## config.mk

```make
export PLATFORM = asap7
export DESIGN_NAME = shared_alu_arb
export DESIGN_NICKNAME = d
export VERILOG_FILES = /design/src/rtl/shared_alu_arb.sv
export SDC_FILE = /design/constraint.sdc
export NUM_CORES = 1
export LEC_CHECK = 0
export BUFFER_PORTS_ARGS = -buffer_cell BUFx4_ASAP7_75t_R
export CORE_AREA = 2 2 14.6 14.8
export CORNER = BC
export DETAILED_ROUTE_END_ITERATION = 10
export DIE_AREA = 0 0 16.6 16.8
export PLACE_DENSITY = 0.77
export SLEW_MARGIN = 20
export SYNTH_ARGS = -nofsm -noshare
export SYNTH_HDL_FRONTEND = slang
export SYNTH_SLANG_ARGS = --single-unit
```

## constraint.sdc

```tcl
# times in ps, capacitances in fF
create_clock -name clk -period 170 [get_ports clk]
set_input_delay 17 -clock clk [delete_from_list [all_inputs] [get_ports clk]]
set_output_delay 17 -clock clk [all_outputs]
set_load 10 [all_outputs]
```

## src/rtl/shared_alu_arb.sv

```systemverilog
// rtl/shared_alu_arb.sv - two-requester round-robin arbiter for a shared ALU with a one-entry result buffer
`ifndef SRC_A_SEL_WIDTH
`define SRC_A_SEL_WIDTH 2
`endif
`ifndef SRC_B_SEL_WIDTH
`define SRC_B_SEL_WIDTH 2
`endif
`ifndef ALU_OP_WIDTH
`define ALU_OP_WIDTH 4
`endif
`ifndef DATA_LEN
`define DATA_LEN 32
`endif
`ifndef ADDR_LEN
`define ADDR_LEN 32
`endif

module shared_alu_arb #(
  parameter int RR_INIT = 0
) (
  input  logic                          clk,
  input  logic                          reset_x,
  input  logic [1:0]                    req_valid,
  output logic [1:0]                    req_ready,
  input  logic [2*`SRC_A_SEL_WIDTH-1:0] req_src_a_sel,
  input  logic [2*`SRC_B_SEL_WIDTH-1:0] req_src_b_sel,
  input  logic [2*`ALU_OP_WIDTH-1:0]    req_alu_op,
  input  logic [2*`ADDR_LEN-1:0]        req_pc,
  input  logic [2*`DATA_LEN-1:0]        req_rs1,
  input  logic [2*`DATA_LEN-1:0]        req_rs2,
  input  logic [2*`DATA_LEN-1:0]        req_imm,
  output logic [`SRC_A_SEL_WIDTH-1:0]   src_a_sel,
  output logic [`SRC_B_SEL_WIDTH-1:0]   src_b_sel,
  output logic [`ALU_OP_WIDTH-1:0]      alu_op,
  output logic [`ADDR_LEN-1:0]          pc,
  output logic [`DATA_LEN-1:0]          rs1,
  output logic [`DATA_LEN-1:0]          rs2,
  output logic [`DATA_LEN-1:0]          imm,
  input  logic [`DATA_LEN-1:0]          alu_out,
  output logic                          out_valid,
  input  logic                          out_ready,
  output logic [`DATA_LEN-1:0]          out_data,
  output logic                          out_id
);

  localparam int AW = `SRC_A_SEL_WIDTH;
  localparam int BW = `SRC_B_SEL_WIDTH;
  localparam int OW = `ALU_OP_WIDTH;
  localparam int DW = `DATA_LEN;
  localparam int PW = `ADDR_LEN;

  typedef enum logic {EMPTY = 1'b0, FULL = 1'b1} buf_state_t;

  buf_state_t     state_q, state_d;
  logic [DW-1:0]  out_data_q, out_data_d;
  logic           out_id_q, out_id_d;
  logic           prio_q, prio_d;
  logic           can_acc;
  logic           grant;
  logic           accept;

  assign out_valid = (state_q == FULL);
  assign out_data  = out_data_q;
  assign out_id    = out_id_q;
  assign can_acc   = !out_valid || out_ready;

  // Grant selection: lone requester wins, contention resolved by the priority bit
  always_comb begin
    grant = 1'b0;
    case (req_valid)
      2'b01:   grant = 1'b0;
      2'b10:   grant = 1'b1;
      2'b11:   grant = prio_q;
      default: grant = 1'b0;
    endcase
  end

  // Handshake: only the granted requester sees ready, and never while in reset
  always_comb begin
    req_ready = 2'b00;
    if (reset_x && can_acc) begin
      req_ready[0] = req_valid[0] && !grant;
      req_ready[1] = req_valid[1] &&  grant;
    end
  end

  assign accept = |req_ready;

  // Operand steering: granted requester's fields drive the shared datapath, zero when idle
  always_comb begin
    src_a_sel = '0;
    src_b_sel = '0;
    alu_op    = '0;
    pc        = '0;
    rs1       = '0;
    rs2       = '0;
    imm       = '0;
    if (|req_valid) begin
      src_a_sel = grant ? req_src_a_sel[2*AW-1:AW] : req_src_a_sel[AW-1:0];
      src_b_sel = grant ? req_src_b_sel[2*BW-1:BW] : req_src_b_sel[BW-1:0];
      alu_op    = grant ? req_alu_op[2*OW-1:OW]    : req_alu_op[OW-1:0];
      pc        = grant ? req_pc[2*PW-1:PW]        : req_pc[PW-1:0];
      rs1       = grant ? req_rs1[2*DW-1:DW]       : req_rs1[DW-1:0];
      rs2       = grant ? req_rs2[2*DW-1:DW]       : req_rs2[DW-1:0];
      imm       = grant ? req_imm[2*DW-1:DW]       : req_imm[DW-1:0];
    end
  end

  // Buffer next state: capture on accept, drain when consumer takes it, otherwise hold
  always_comb begin
    state_d    = state_q;
    out_data_d = out_data_q;
    out_id_d   = out_id_q;
    prio_d     = prio_q;
    if (accept) begin
      out_data_d = alu_out;
      out_id_d   = grant;
      prio_d     = ~grant;
    end
    case (state_q)
      EMPTY:   if (accept) state_d = FULL;
      FULL:    if (!accept && out_ready) state_d = EMPTY;
      default: state_d = EMPTY;
    endcase
  end

  // State registers with synchronous active-low reset discarding any buffered result
  always_ff @(posedge clk) begin
    if (!reset_x) begin
      state_q    <= EMPTY;
      out_data_q <= '0;
      out_id_q   <= 1'b0;
      prio_q     <= 1'(RR_INIT);
    end else begin
      state_q    <= state_d;
      out_data_q <= out_data_d;
      out_id_q   <= out_id_d;
      prio_q     <= prio_d;
    end
  end

endmodule

```

# Yosys cells after proc, flatten, opt, wreduce, memory -nomap -nowiden
# Cells that the tools add are included.
# totals
ff_bits,35
input_bits,309
out_inout_bits,172
# classes
n_eq_ne,2
muxes,19
n_bitwise,2
reduce_logical,10
# ops
operator,count
two-way mux 32 bit,8
two-way mux 2 bit,5
two-way mux 4 bit,2
"equality test 2 bit, second input constant",2
logical AND 1 bit,4
case mux 1 bit (2 select lines),2
OR reduction 2 bit,2
zero test 1 bit,3
two-way mux 1 bit,2
NOT 1 bit,2
logical OR 1 bit,1

# Logic depth before layout (Yosys ltp)
# Gate-level depths: netlist of the first run.
# logic_depth
word_depth,10
mapped_depth,5
depth_no_buf,3

# Worst setup path after synthesis of the first run
# Ideal clock, no wire load.
# synth_path
path_kind,reg-to-output
startpoint,register prio_q
endpoint,output port alu_op[0]
t_arrival_ps,149.2
required_time_ps,153.0
setup_slack_ps,3.8
stages_incl_launch_ff,5
path_buffers,2
cell_sequence,DFFHQNx1 -> BUFx3 -> BUFx2 -> OA211x2 -> AO21x1
# synth_via
elab_chain_cells,3
# synth_rtl
element,line,rtl
from (decl),57,"logic prio_q, prio_d;"
from (signal assigned),133,prio_q <= 1'(RR_INIT);
from (signal assigned),138,prio_q <= prio_d;
case mux 1 bit (2 select lines),70,case (req_valid)
two-way mux 4 bit,101,alu_op = grant ? req_alu_op[2*OW-1:OW] : req_alu_op[OW-1:0];
two-way mux 4 bit,98,if (|req_valid) begin
to (decl),34,"output logic [`ALU_OP_WIDTH-1:0] alu_op,"
# Every way passes these cells.

# Final worst setup path of the first run
# layout_path
startpoint,register prio_q
endpoint,output port rs1[22]
# layout_via
elab_chain_cells,3
# layout_rtl
element,line,rtl
case mux 1 bit (2 select lines),70,
two-way mux 32 bit,103,rs1 = grant ? req_rs1[2*DW-1:DW] : req_rs1[DW-1:0];
two-way mux 32 bit,98,
to (decl),36,"output logic [`DATA_LEN-1:0] rs1,"
# Every way passes these cells.

==> metrics, run 1 <==
outcome finished with violations; violated checks negative setup slack; vias in the first global route 7,067; final period utilization 126%; Synth top area share 30.5%; post-synth cell types 18; leading area contributor after synthesis OA211x2; DR iter-0 viols 253; Synth area leaders OA211x2 31%, DFFHQNx1 19%, AO21x1 18%; CTS sink count 35; hpwl dp 2.90 mm; core area 156 um^2; share of power burned in registers 15.9%; unrepaired setup endpoints after global routing true; leak pwr 79.6 nW; Worst Min Path Start out_ready; Cell Rows 46; Clock power frac 13.2%; TNS Setup -5287 ps; Logic pwr share a little under three quarters; most common cell after layout, fill and taps aside BUFx4; layout cell share with drive strength beyond 1 between 80 and 90%; Worst Path Buf+Inv 3; vias 7,886; syn nets 766; M3 wire length 1.45 mm; largest stage delay on the critical path 49 ps; switching portion of total power 41.6%; Worst Setup Path Type flop to output port; Sw Pwr roughly 900 uW; PD cells 19,300 nW/um^2; GRT overflow 0; Cell Int Power ~1.3 mW; GP Congestion 0.633; Worst Hold Depth 3; Cell Area, Placed around 100 um^2; WL M4 735 um; fin nets 1,256; die span in x 16.6 um; most used cells in the layout excluding fill and tap cells 348 x BUFx4, 143 x BUFx6f, 137 x OA211x2; Vias/cell 7.58; Fmax roughly 4700 MHz; Starting Density 33.7%; cells along the critical path BUFx6f -> BUFx6f -> OA211x2 -> AO21x1 -> BUFx6f; first-pass GRT wire length a little under 5 mm; arrival time worst endpoint ~200 ps; Final WS setup -44.6 ps; Antenna Nets Post-Route 0; R2R depth 4; non-filler cells, final 1,040; Die Area 279 um^2; startpoint class of the critical path flop; port bufs between 400 and 500; Seq cells post-synth 35; DRT M2 WL around 940 um; antenna cell count 0; Tmin final about 210 ps; CP dominant cell by count BUFx6f; post-synth design cell area 52.4 um^2; Worst-path clk slew 16 ps; largest net degree at the start of global routing 47; Skew-Pair Late Insertion Delay 40 ps; CTS tree done; Slew headroom 74.2%; clk root buf BUFx4; TritonCTS buffer count 5; Seq/Total Area, Yosys 19.5%; Pre-antenna DRT Iters 4; CP endpoint kind output port; critical path fanouts, max 15; design area 113 um^2; Ports 481; Fin. Hold Viols 0; Max VDD drop 0.00713 V; max-cap violations 0; family with the most delay on the worst path buffers and inverters; Synth Warn # 1; clock skew 1.09 ps; All-Layer GR Usage 14.0%; Final Slew Violations 0; CTS Buffer Depth 2; # H-tree levels 2; worst hold path class input port to flop; Worst-Margin Slew 82.6 ps; Worst EP required 153 ps; mean area per synthesized cell 0.115 um^2; # placed instances between 900 and 1,000; flop-to-flop setup slack 16 ps; Area Overhead vs Synth 115%; R2R Path End out_data[21]; Mapped Cells ~460; hold endpoint out_valid; Post-Route WL 3.52 mm; die extent in y 16.8 um; setup violators final 138; slowest CP cell DFFHQNx2; DRC Markers 0; R2R Path Start out_valid; WL/cell about 3.4 um
area by class of cell:
class	count	area [um^2]
flip-flops and latches	35	10.2
fillers	785	42.8
multi-input cells	317	33.9
clock buffers	8	1.18
repair buffers	552	63.2
well taps	92	2.68
inverters	36	1.60
sequential cells by signal, indices dropped and copies added, names as in the netlist:
register / cells
prio_q: 1
out_id: 1
out_data: 32
out_valid: 1
cell usage after synthesis (all sizes together):
cell,number
OA211,137
AO21,136
BUF,69
INV,36
DFFHQN,35
AO32,33
AOI21,3
AND2,2
OA21,2
OR2,2
AND3,1
NOR2,1
layer usage:
layer / up-vias / GRT usage, % / part of all wire, %
M3: 925 / 25.1 / 41
M2: 3914 / 22.9 / 27
M5: 0 / 8.70 / 11
M7: - / 0 / 0
M4: 287 / 13.2 / 21
M1: 2760 / - / -
M6: 0 / 0 / 0
worst register-to-register path, stage by stage (launching register included):
cell and delay (ps):
DFFHQNx1 42, OR2x6 22, AND2x2 21, BUFx3 29, AO32x2 34
per-stage QoR:
stage / worst slack (ps) / util (%) / hold WS, ps / power (mW)
detailed placement: 0.520 / 64.7 / 38.4 / 1.73
finish: -44.6 / 72.5 / 1.97 / 2.17
floorplan: 3.78 / - / 17.2 / 1.20
CTS: -45.2 / 68.6 / 0.857 / 2.07
global placement: 1.29 / 64.7 / 38.1 / 1.72
global route: -49.6 / 72.5 / 0.317 / 2.22
how the worst max path moves through the flow:
stage / start / end / depth (start not counted)
after floorplan: prio_q / alu_op[0] / 4
after global placement: prio_q / imm[10] / 5
after detailed placement: prio_q / pc[16] / 5
after CTS: prio_q / imm[7] / 5
after global routing: prio_q / pc[6] / 5
final: prio_q / rs1[22] / 5
kinds of logic after synthesis:
group,synth area share (%)
and+or+nand+nor,1.34
buffers and inverters,15.9
DFF,19.5
AOI/OAI and AO/OA,63.3
power groups by stage:
stage	Combinational, mW	Clock [mW]	Sequential [mW]
finish	1.54	0.287	0.345
global route	1.57	0.297	0.346
CTS	1.44	0.287	0.345
detailed placement	1.37	0	0.355
global placement	1.37	0	0.355
floorplan	0.846	0	0.354
what timing repair did:
item	CTS	global route
hold buffers	33	0
endpoints found under the hold margin	34	0
setup buffers	1	3
setup endpoints to repair	138	138
resized for setup	109	192
cloned	0	6
pin swaps	1	6
No activity file was read; power rests on OpenSTA's default activity.
==> inputs of run 2 (changes only) <==
- CORE_AREA: 2 2 14.6 14.8 -> default
- CORE_MARGIN: default -> 2
- CORE_UTILIZATION: default -> 33
- DIE_AREA: 0 0 16.6 16.8 -> default
- PLACE_DENSITY: 0.77 -> 0.8
- clock period: 170 -> 180 ps (I/O delays scaled with it)
==> run 2 against run 1 <==
  * The flow still finishes with violations (negative setup slack)
  * Die area is 1.2% lower
  * Sequential share of layout area hardly changed
  * Utilization hardly changed
  * Final area hardly changed
  * Cell count is 0.38% higher
  * Sequential cell count stayed put
  * Critical endpoint is now rs1[10]
  * Largest power group unchanged
==> metrics, run 2 (same netlist as run 1, synthesis figures left out) <==
outcome finished with violations; violated checks negative setup slack; max-cap violations 0 (unchanged); largest net degree at the start of global routing 47 (unchanged); vias 8,191 (+3.9%); Antenna Nets Post-Route 0 (unchanged); die extent in y 16.6 um (-1.2%); most used cells in the layout excluding fill and tap cells 347 x BUFx4, 140 x BUFx6f, 137 x OA211x2; TNS Setup -4032 ps (+1255 ps); PD cells 17,400 nW/um^2 (-9.7%); setup violators final 138 (unchanged); Cell Rows 46 (unchanged); antenna cell count 0 (unchanged); total power 1.96 mW (-9.7%); Final Slew Violations 0 (unchanged); Starting Density 33.7% (unchanged); Vias/cell 7.85 (+3.5%); Final WS setup -33.2 ps (+11.4 ps); Max VDD drop 0.00511 V (-28%); CTS sink count 35 (unchanged); layout cell share with drive strength beyond 1 80.7% (+0.082 points); Pre-antenna DRT Iters 4 (unchanged); Fmax 4690 MHz; R2R Path End out_data[31]; Tmin final 213 ps; R2R depth 4 (unchanged); TritonCTS buffer count 5 (unchanged); Skew-Pair Late Insertion Delay 40 ps (about the same); Fin. Hold Viols 0 (unchanged); die span in x 16.6 um (about the same); All-Layer GR Usage 14.8% (+0.78 points); GRT overflow 0 (unchanged); CTS tree done; CTS Buffer Depth 2 (unchanged); vias in the first global route 7,238 (+2.4%); hpwl dp 2.96 mm (+2.2%); WHS 4.13 ps (+2.16 ps); Slew headroom 81.7% (+7.5 points); Largest register FFs 32 (unchanged); Die Area 275 um^2 (-1.2%); most common cell after layout, fill and taps aside BUFx4; flop-to-flop setup slack 40 ps (+24 ps); GP Congestion 0.639 (+0.93%); core area 156 um^2 (unchanged); arrival time worst endpoint 195 ps (-2 ps); worst hold path class input port to flop; WL/cell 3.48 um (+2.6%); Area Overhead vs Synth 115% (about the same); startpoint class of the critical path flop; CP endpoint kind output port; leak pwr 79.7 nW (+0.15%); final period utilization 118%; CP endpoint rs1[10]; clock skew 1.44 ps (+0.350 ps); Worst-Margin Slew 58.5 ps (-24.1 ps); Post-Route WL 3.63 mm (+3.0%); unrepaired setup endpoints after global routing true; port bufs 480 (unchanged); critical path fanouts, max 14 (-1); DR iter-0 viols 236 (-6.7%); fin nets 1,261 (+0.40%); DRC Markers 0 (unchanged); Worst EP required 162 ps (+9 ps); # H-tree levels 2 (unchanged); Worst Setup Path Type flop to output port; first-pass GRT wire length 5.00 mm (+4.0%); R2R Path Start out_valid; CP startpoint prio_q; clk root buf BUFx4; Worst-path clk slew 15 ps (about the same); Setup WS pre-CTS 3.47 ps (+2.95 ps); Ports 481 (unchanged)
-- run 2: cell count changes in the layout (fill, tap and decap cells not counted), sizes merged --
cell / delta
BUF: +3
INV: +1
-- run 2: through the flow --
stage / utilization (%) / cell area [um^2] / instances
5_1_grt: 72.5 / 113 / 1044
6_report: 72.5 / 113 / 1044
2_1_floorplan: - / 52.4 / 457
4_1_cts: 71.8 / 112 / 1038
3_5_place_dp: 65.3 / 102 / 995
3_3_place_gp: 65.3 / 102 / 995
-- run 2: layout make-up --
| class | instances | area [um^2] |
|---|---|---|
| Clock inverter | 1 | 0.0729 |
| Tap cell | 92 | 2.68 |
| Multi-Input combinational cell | 317 | 34.0 |
| Sequential cell | 35 | 10.2 |
| Timing Repair Buffer | 557 | 63.7 |
| Clock buffer | 6 | 0.583 |
| Fill cell | 704 | 42.8 |
| Inverter | 36 | 1.60 |
-- run 2: layer usage --
metal | wire [um] | track usage, % | vias to the layer above
M1 | - | - | 2769
M2 | 937 | 23.8 | 4078
M3 | 1470 | 26.7 | 1005
M4 | 747 | 13.4 | 329
M5 | 463 | 9.89 | 4
M6 | 5 | 0 | 6
M7 | 0 | 0 | -
-- run 2: worst max-delay path, cell delays in order (launching register included) --
cell,delay (ps)
DFFHQNx2,51
BUFx6f,22
BUFx12f,16
OA211x2,24
AO21x1,20
BUFx6f,18
-- run 2: worst min path at each step --
stage | startpoint | cells past startpoint | slack (ps) | endpoint
6_report | out_ready | 3 | 4 | out_valid
3_3_place_gp | reset_x | 2 | 39 | out_valid
2_1_floorplan | reset_x | 1 | 18 | out_valid
4_1_cts | alu_out[30] | 2 | 0.008 | out_data[30]
5_1_grt | out_ready | 3 | 3 | out_valid
3_5_place_dp | reset_x | 2 | 39 | out_valid
-- run 2: power breakdown --
part / switching (mW) / internal (mW)
clock: 0.0958 / 0.0766
combinational: 0.747 / 0.715
sequential: 0.00761 / 0.319
total: 0.851 / 1.11
-- run 2: timing repair --
action,4_1_cts,5_1_grt
cloned,3,2
gates resized for setup,278,14
setup endpoints to repair,138,138
hold endpoints to repair,30,4
pin swaps,1,1
setup buffers,4,0
hold buffers,29,4
==> inputs of run 3 (changes only) <==
- SKIP_CTS_REPAIR_TIMING: default -> 1
==> run 3 against run 2 <==
  * The run still ends with negative setup slack unresolved
  * Global-route usage shrank 0.80 points
  * Register-to-register slack lost 4 ps
  * Critical endpoint is now pc[2]
  * Die area is the same
  * Utilization shrank 0.86 points
  * Sequential power is essentially flat
  * Wire length shrank 0.17%
  * Via count shrank 0.57%
  * Power shrank 1.2%
  * Critical path depth is the same
  * Hold slack lost 0.41 ps
  * Maximum frequency shrank 2.1%
  * Clock-buffer cell count is the same
==> metrics, run 3 (same netlist as run 1, synthesis figures left out) <==
TritonCTS buffer count 5 (unchanged); Tmin final 218 ps (+4.52 ps); violated checks negative setup slack; Vias/cell 7.82 (-0.29%); die span in x 16.6 um (unchanged); flop-to-flop setup slack 37 ps (-4 ps); worst hold path class input port to flop; WHS 3.72 ps (-0.413 ps); All-Layer GR Usage 14.0% (-0.80 points); die extent in y 16.6 um (unchanged); most common cell after layout, fill and taps aside BUFx4; slowest CP cell DFFHQNx2; CTS tree done; Post-Route WL 3.62 mm (-0.17%); hpwl dp 2.96 mm (unchanged); GRT overflow 0 (unchanged); PD cells 17,400 nW/um^2 (about the same); CP endpoint pc[2]; final core area utilization 71.6% (-0.86 points); largest net degree at the start of global routing 47 (unchanged); max-cap violations 0 (unchanged); Fin. Hold Viols 0 (unchanged); vias 8,144 (-0.57%); Worst-Margin Slew 53.4 ps (-5.02 ps); R2R Path End out_data[31]; Area Overhead vs Synth 113%; Ports 481 (unchanged); fin nets 1,258 (-0.24%); Cell Int Power 1.09 mW (-1.5%); Worst-path clk slew 14 ps (about the same); Pre-antenna DRT Iters 4 (unchanged); switching portion of total power 43.5% (+0.17 points); DRC Markers 0 (unchanged); Clock power frac 8.8% (about the same); core area 156 um^2 (unchanged); port bufs 480 (unchanged); Worst Setup Path Type flop to output port; Sw Pwr 844 uW (-0.79%); Final WS setup -37.7 ps (-4.52 ps); setup violators final 138 (unchanged); Skew-Pair Late Insertion Delay 40 ps (about the same); Antenna Nets Post-Route 0 (unchanged); Fillers 747 (+6.1%); WL M4 776 um (+3.9%); clock skew 1.39 ps (-0.0522 ps); leak pwr 77.4 nW (-2.9%); unrepaired setup endpoints after global routing true; DR iter-0 viols 310 (+31%); Die Area 275 um^2 (unchanged); most used cells in the layout excluding fill and tap cells 363 x BUFx4, 137 x OA211x2, 116 x BUFx6f; Worst Min Path Start out_ready; first-pass GRT wire length 4.74 mm (-5.1%); arrival time worst endpoint 200 ps (+5 ps); Fmax 4590 MHz (-2.1%); R2R Path Start out_valid; CP dominant cell by count BUFx6f; share of power burned in registers 16.9% (+0.3 points); final period utilization 121% (+2.5 points); Worst EP required 162 ps (about the same); outcome finished with violations; CTS Buffer Depth 2 (unchanged); WL/cell 3.48 um (+0.12%); vias in the first global route 6,850 (-5.4%); layout cell share with drive strength beyond 1 80.6% (about the same); Largest register FFs 32 (unchanged); Cell Rows 46 (unchanged); cells along the critical path BUFx6f -> BUFx6f -> OA211x2 -> AO21x1 -> BUFx6f; DRT M2 WL 921 um (-1.7%); CTS sink count 35 (unchanged); R2R depth 4 (unchanged); Logic pwr share 74.3% (-0.3 points); Highest Signal Layer M5; Final Slew Violations 0 (unchanged); Starting Density 33.7% (unchanged); Max VDD drop 0.00519 V (+1.5%); M3 wire length 1.50 mm (+1.6%); # H-tree levels 2 (unchanged); critical path fanouts, max 14 (unchanged); Slew headroom 83.3% (+1.6 points); CP startpoint prio_q; largest stage delay on the critical path 53 ps (+3 ps); clk root buf BUFx4; startpoint class of the critical path flop; antenna cell count 0 (unchanged); CP endpoint kind output port; GP Congestion 0.639 (unchanged)
-- run 3: per-layer routing --
metal | GRT usage, % | vias up
M1 | - | 2763
M4 | 14.4 | 336
M7 | 0 | -
M3 | 24.3 | 978
M5 | 9.45 | 0
M2 | 22.0 | 4067
M6 | 0 | 0
-- run 3: critical path, delay by kind of cell, from the launching register on --
kind / cells / cell delay, ps
compound gates: 2 / 44
buf+inv: 3 / 56
flops: 1 / 53
-- run 3: worst min path at each step --
| stage | end | slack, ps | cells after the start |
|---|---|---|---|
| floorplan | out_valid | 18 | 1 |
| global placement | out_valid | 39 | 2 |
| detailed placement | out_valid | 39 | 2 |
| CTS | out_valid | -4 | 2 |
| global route | out_valid | 3 | 3 |
| finish | out_valid | 4 | 3 |
-- run 3: area by class of cell --
class / instances / area (um^2) / area share [%]
clock buffers: 6 / 0.583 / 0.523
clock inverters: 1 / 0.0729 / 0.0654
inverters: 36 / 1.60 / 1.44
multi-input cells: 317 / 33.9 / 30.4
flip-flops and latches: 35 / 10.2 / 9.17
well taps: 92 / 2.68 / 2.41
repair buffers: 554 / 62.4 / 56.0
-- run 3: power groups by stage --
stage	registers, mW	clock network, mW	logic, mW
4_1_cts	0.327	0.171	1.31
3_3_place_gp	0.336	0	1.30
2_1_floorplan	0.335	0	0.799
6_report	0.327	0.171	1.44
3_5_place_dp	0.337	0	1.30
5_1_grt	0.328	0.179	1.47
-- run 3: per-stage QoR --
step / power [mW] / cells / area (um^2) / worst slack, ps / setup TNS (ps)
CTS: 1.80 / 1002 / 102 / -40.9 / -5061
finish: 1.94 / 1041 / 111 / -37.7 / -4489
global placement: 1.63 / 995 / 102 / 3.69 / 0
detailed placement: 1.64 / 995 / 102 / 3.47 / 0
global route: 1.97 / 1041 / 111 / -43.3 / -5046
floorplan: 1.13 / 457 / 52.4 / 12.8 / 0
